<file path="src/rtl/replay_buffer_seq.sv">
// Sequence-numbered transmit replay buffer: holds packets until ACKed and rewinds on NAK/timeout (optional REPLAY_TIMER_EN internal timer).
// tx_valid one cycle after write, tx_data/tx_seq combinational; writes dropped while full, link stalls via tx_ready.
module replay_buffer_seq #(
  parameter int DATA_W       = 129,
  parameter int ADDR_W       = 3,
  parameter int SEQ_W        = 12,
  parameter int REPLAY_LIMIT = 4,
  parameter int TIMER_MAX    = 255
) (
  input  logic              clk,
  input  logic              reset,
  input  logic              we,
  input  logic [DATA_W-1:0] din,
  output logic [SEQ_W-1:0]  wr_seq,
  output logic              full,
  output logic              empty,
  output logic [ADDR_W:0]   count,
  output logic              tx_valid,
  input  logic              tx_ready,
  output logic [DATA_W-1:0] tx_data,
  output logic [SEQ_W-1:0]  tx_seq,
  input  logic              ack,
  input  logic              nak,
  input  logic [SEQ_W-1:0]  ack_seq,
  input  logic              tim_out,
  output logic              replay_active,
  output logic [1:0]        replay_num,
  output logic              replay_rollover,
  output logic              ack_err
);

  localparam int DEPTH = 1 << ADDR_W;
  localparam int CW    = ADDR_W + 1;

  logic [DATA_W-1:0] mem [DEPTH];

  logic [ADDR_W-1:0] head, tail, send_ptr;
  logic [CW-1:0]     count_q, send_off, sent_hw, rep_end;
  logic [SEQ_W-1:0]  head_seq, wr_seq_q;
  logic              rep_act, roll_q, aerr_q;
  logic [1:0]        rep_num;

  logic              xfer, cmd, purge_ok, dup, err, wr_ok, trig, tmr_exp;
  logic [SEQ_W-1:0]  d;
  logic [CW-1:0]     purge_n, send1, hw1, count_nx, send_nx, hw_nx, end_nx;
  logic              act_nx, roll_nx;
  logic [1:0]        num_base, num_nx;

  // Send position, high-water mark and replay end are offsets from head so
  // a full buffer with everything sent is unambiguous.
  assign send_ptr        = head + send_off[ADDR_W-1:0];
  assign tx_valid        = send_off < count_q;
  assign tx_data         = mem[send_ptr];
  assign tx_seq          = head_seq + SEQ_W'(send_off);
  assign count           = count_q;
  assign full            = count_q == CW'(DEPTH);
  assign empty           = count_q == '0;
  assign wr_seq          = wr_seq_q;
  assign replay_active   = rep_act;
  assign replay_num      = rep_num;
  assign replay_rollover = roll_q;
  assign ack_err         = aerr_q;

  always_comb begin
    xfer     = tx_valid && tx_ready;
    cmd      = ack || nak;
    d        = ack_seq - head_seq;
    purge_ok = cmd && (d < SEQ_W'(sent_hw));
    dup      = cmd && (d == '1);
    err      = cmd && !purge_ok && !dup;
    purge_n  = purge_ok ? CW'(d) + CW'(1) : '0;
    wr_ok    = we && !full;
    send1    = send_off + CW'(xfer);
    hw1      = (send1 > sent_hw) ? send1 : sent_hw;
    count_nx = count_q - purge_n + CW'(wr_ok);
    trig     = (tim_out || tmr_exp || (nak && !err)) && (count_nx != '0);
    num_base = purge_ok ? 2'd0 : rep_num;
    // A purge may overtake the send position during a replay; clamp to head.
    send_nx  = (send1 > purge_n) ? send1 - purge_n : '0;
    hw_nx    = hw1 - purge_n;
    end_nx   = (rep_end > purge_n) ? rep_end - purge_n : '0;
    act_nx   = rep_act && !(xfer && (send1 == rep_end)) && (rep_end > purge_n);
    num_nx   = num_base;
    roll_nx  = 1'b0;
    if (trig) begin
      send_nx = '0;
      end_nx  = count_nx;
      act_nx  = 1'b1;
      if (num_base == 2'(REPLAY_LIMIT - 1)) begin
        num_nx  = 2'd0;
        roll_nx = 1'b1;
      end else begin
        num_nx = num_base + 2'd1;
      end
    end
  end

  always_ff @(posedge clk or posedge reset) begin
    if (reset) begin
      head     <= '0;
      tail     <= '0;
      count_q  <= '0;
      send_off <= '0;
      sent_hw  <= '0;
      rep_end  <= '0;
      head_seq <= '0;
      wr_seq_q <= '0;
      rep_act  <= 1'b0;
      rep_num  <= 2'd0;
      roll_q   <= 1'b0;
      aerr_q   <= 1'b0;
    end else begin
      head     <= head + purge_n[ADDR_W-1:0];
      head_seq <= head_seq + SEQ_W'(purge_n);
      count_q  <= count_nx;
      send_off <= send_nx;
      sent_hw  <= hw_nx;
      rep_end  <= end_nx;
      rep_act  <= act_nx;
      rep_num  <= num_nx;
      roll_q   <= roll_nx;
      aerr_q   <= err;
      if (wr_ok) begin
        tail     <= tail + 1'b1;
        wr_seq_q <= wr_seq_q + 1'b1;
      end
    end
  end

  always_ff @(posedge clk) begin
    if (wr_ok) mem[tail] <= din;
  end

`ifdef REPLAY_TIMER_EN
  localparam int TW = $clog2(TIMER_MAX + 1);
  logic [TW-1:0] tmr;

  assign tmr_exp = (tmr == TW'(TIMER_MAX));

  always_ff @(posedge clk or posedge reset) begin
    if (reset)                                    tmr <= '0;
    else if (purge_ok || trig || count_q == '0)   tmr <= '0;
    else                                          tmr <= tmr + 1'b1;
  end
`else
  assign tmr_exp = (TIMER_MAX < 0);
`endif

endmodule
</file>
<file path="config.mk">
export PLATFORM = ihp-sg13g2
export DESIGN_NAME = replay_buffer_seq
export DESIGN_NICKNAME = d
export VERILOG_FILES = /design/src/rtl/replay_buffer_seq.sv
export SDC_FILE = /design/constraint.sdc
export NUM_CORES = 2
export LEC_CHECK = 0
export ABC_AREA = 1
export ABC_CLOCK_PERIOD_IN_PS = 2900
export BUFFER_PORTS_ARGS = -buffer_cell sg13g2_buf_2
export CORE_ASPECT_RATIO = 1.75
export CORE_MARGIN = 20
export CORE_UTILIZATION = 25
export DETAILED_ROUTE_END_ITERATION = 10
export PLACE_DENSITY_LB_ADDON = 0.3
export SETUP_SLACK_MARGIN = 0.2
export SLEW_MARGIN = 20
export SYNTH_ARGS = -nofsm -noshare
export SYNTH_HDL_FRONTEND = slang
export SYNTH_SLANG_ARGS = --single-unit
</file>
<file path="constraint.sdc">
create_clock -name clk -period 2.9 [get_ports clk]
set_clock_uncertainty 0.1 [all_clocks]
set_input_delay 0.29 -clock clk [delete_from_list [all_inputs] [get_ports clk]]
set_output_delay 0.29 -clock clk [all_outputs]
set_load 0.02 [all_outputs]
</file>
==> results.sh <==
export IMPL_finalCriticalPeriod_ps=2750
export IMPL_syn2layout_area_growth_pct=30.6
export IMPL_period_share_pct=94.9
export IMPL_metal3WireLength_um=96600
export IMPL_gr_total_overflow=0
export IMPL_drtIter0Drc=2364
export IMPL_max_clock_path_buffers=4
export IMPL_p_per_area_nw_per_um2=537
export IMPL_grt_max_degree=9
export IMPL_wl_metal2_um=136000
export IMPL_cts_made_buffers=177
export IMPL_synth_largest_area_cell="dfrbpq_1"
export IMPL_avgSynthCellArea_um2=16.0
export IMPL_leakage_nw=16500
export IMPL_required_ps=3050
export IMPL_setup_violations=0
export IMPL_synth_seq_cells=1083
export IMPL_synth_comb_area_leader="simple AND/OR/NAND/NOR gates"
export IMPL_fin_util_pct=32.8
export IMPL_ant_nets=0
export IMPL_grt_setup_unrepaired="yes"
export IMPL_critPathArrivalTime_ps=2900
export IMPL_die_height_um=852
export IMPL_drv_fanout=0
export IMPL_tns_ps=0
export IMPL_die_area_um2=430000
export IMPL_boundaryPins=313
export IMPL_final_area_um2=123000
export IMPL_fmax_mhz=363
export IMPL_grtUsageTotal_pct=6.95
export IMPL_grt_pass1_wl_um=347000
export IMPL_synth_compound_area_share_pct=15.5
export IMPL_grt_pass1_vias=44600
export IMPL_ys_warn_count=1
export IMPL_nets=7992
export IMPL_fin_ws_ps=149
export IMPL_slew_headroom_pct=77.0
export IMPL_end_kind="flip-flop"
export IMPL_dr_total_vias=45000
export IMPL_r2r_start="head_seq[1]"
export IMPL_synthMuxAreaShare_pct=2.48
export IMPL_clk_latency_ps=380
export IMPL_worst_pin_slew_ps=577
export IMPL_dieWidth_um=504
export IMPL_yosysMostFrequentCell="o21ai_1"
export IMPL_drc=0
export IMPL_synth_area_um2=94200
export IMPL_synth_cell_type_count=35
export IMPL_hold_viol_final=0
export IMPL_status="completed"
export IMPL_wl_per_cell_um=30.4
export IMPL_wl_metal4_um=7080
export IMPL_path_class="reg -> reg"
export IMPL_synth_simple_area_share_pct=19.6
export IMPL_hold_depth=3
export IMPL_rows=214
export IMPL_antenna_found_initial=8
export IMPL_initial_core_util_pct=25.1
export IMPL_critPathLaunch="head_seq[1]"
export IMPL_root_buffer="buf_16"
export IMPL_cts_sinks=1083
export IMPL_core_area_um2=375000
export IMPL_placed_cell_area_um2=109000
export IMPL_peakVddDrop_uv=19900
export IMPL_io_buffers=312
export IMPL_cp_start_kind="flip-flop"
export IMPL_hold_start="din[70]"
export IMPL_cts_tree="built"
export IMPL_dp_slack_ps=-29.1
export IMPL_path_max_fanout=5
export IMPL_layout_drive_gt1_share_pct=12.7
export IMPL_vias_per_cell=5.71
export IMPL_yosys_most_used_dff="dfrbpq_1"
export IMPL_place_gp_congestion=0.573
export IMPL_rr_worst_depth=26
export IMPL_maxCapViolations=0
export IMPL_finalWirelength_um=239000
export IMPL_synth_cells=5875
export IMPL_synth_top_area_share_pct=56.3
export IMPL_yosys_top_cells_area="dfrbpq_1 (56%), o21ai_1 (15%), nand2_1 (8.6%)"
export IMPL_min_path_type="in -> reg"
export IMPL_synth_xor_area_share_pct=1.28
export IMPL_htree_levels=5
export IMPL_drt_first_pass_iters=5
export IMPL_yosysSeqAreaShare_pct=56.3
export IMPL_synth_common_cells="o21ai_1 (1,569), nand2_1 (1,122), dfrbpq_1 (1,083)"
export IMPL_slew_violations=0
export IMPL_clk_pin_slew_ps=30
export IMPL_hpwl_um=184000
export IMPL_taps=0
export IMPL_holdWs_ps=150
-- worst paths after layout --
check	slack [ps]	to
setup / recovery	150	rep_end[0]
hold / removal	150	mem[4][70]
setup reg to reg	150	rep_end[0]
hold reg to reg	180	mem[0][49]
max in group asynchronous	1960	wr_seq[4]
min in group asynchronous	170	head_seq[2]
-- cells by family (layout without fill, tap and decap cells) --
logic type                count (synthesis)  count (layout)
DFF                                    1083            1083
buffers and inverters                   669            1630
other                                     1            1033
xor gates and xnor gates                 83              83
muxes                                   129             129
AOI/OAI and AO/OA                      1602            1602
and+or+nand+nor                        2308            2308
-- final cells by class --
cell class                 count  area [um^2]
fill                       24500       252000
sequential                  1083        53100
multi-input combinational   4122        36800
timing repair buffer        1229        15400
clock buffer                 202         9160
tie                         1032         7490
inverter                     199         1140
antenna                        1         5.44
-- metrics by stage --
| step | power (mW) | cells |
|---|---|---|
| detailed placement | 48.9 | 7578 |
| global placement | 48.6 | 7576 |
| CTS | 64.7 | 7836 |
| finish | 66.1 | 7868 |
| floorplan | 41.6 | 6906 |
| global route | 69.4 | 7867 |
-- flip-flops by register name, indices dropped and copies added (netlist names) --
| name | flops |
|---|---|
| rep_end | 4 |
| ack_err | 1 |
| mem | 1032 |
| count | 4 |
| sent_hw | 4 |
| tail | 3 |
| head | 3 |
| replay_num | 2 |
| head_seq | 12 |
| replay_active | 1 |
| wr_seq | 12 |
| replay_rollover | 1 |
| send_off | 4 |
-- worst max-delay path: stages (launching register included) --
cell and delay [ps]:
dfrbpq_2 200, inv_4 30, nor2_2 30, o21ai_1 140
nand2_2 80, nand2_2 50, nand2_2 50, nand3_1 60
nand3_1 110, nand3_1 100, nand3_1 150, nand2_2 80
nand2_1 60, a21oi_1 80, nand2_1 80, nor2_2 140
buf_1 110, nand4_1 140, nand2_2 80, nor2_2 40
o21ai_1 150, xnor2_1 140, nand2b_1 90, nand2_2 40
nand2_2 100, buf_8 110, o21ai_1 90
-- per-layer routing --
| layer | global-route usage, % | vias up | part of all wire [%] |
|---|---|---|---|
| Metal1 | - | 23300 | - |
| Metal2 | 18.3 | 20800 | 57 |
| Metal3 | 10.2 | 890 | 40 |
| Metal4 | 0.0497 | 4 | 3.0 |
| Metal5 | 0 | - | 0.0063 |
-- power breakdown --
part           internal, mW  switching [mW]  total (mW)
Combinational          8.96            10.6        19.6
Clock                  10.1            5.05        15.2
Sequential             29.2            2.17        31.3
Total                  48.3            17.8        66.1
-- repair_timing --
action / 4_1_cts / 5_1_grt
hold endpoints to repair: 173 / 0
pin swaps: 22 / 92
gates resized for setup: 201 / 448
setup endpoints to repair: 149 / 154
hold buffers: 36 / 0
setup buffers: 20 / 31
-- placed cells by master, fill, tap and decap left out, types with 190 or more instances in the layout --
cell type,count
inv_1,190
nand2_1,1105
nor2_1,298
buf_1,537
buf_16,262
buf_2,347
o21ai_1,1569
nand3_1,286
dfrbpq_1,1079
tiehi,1032
nand2b_1,533
No activity file was read; power rests on OpenSTA's default activity.
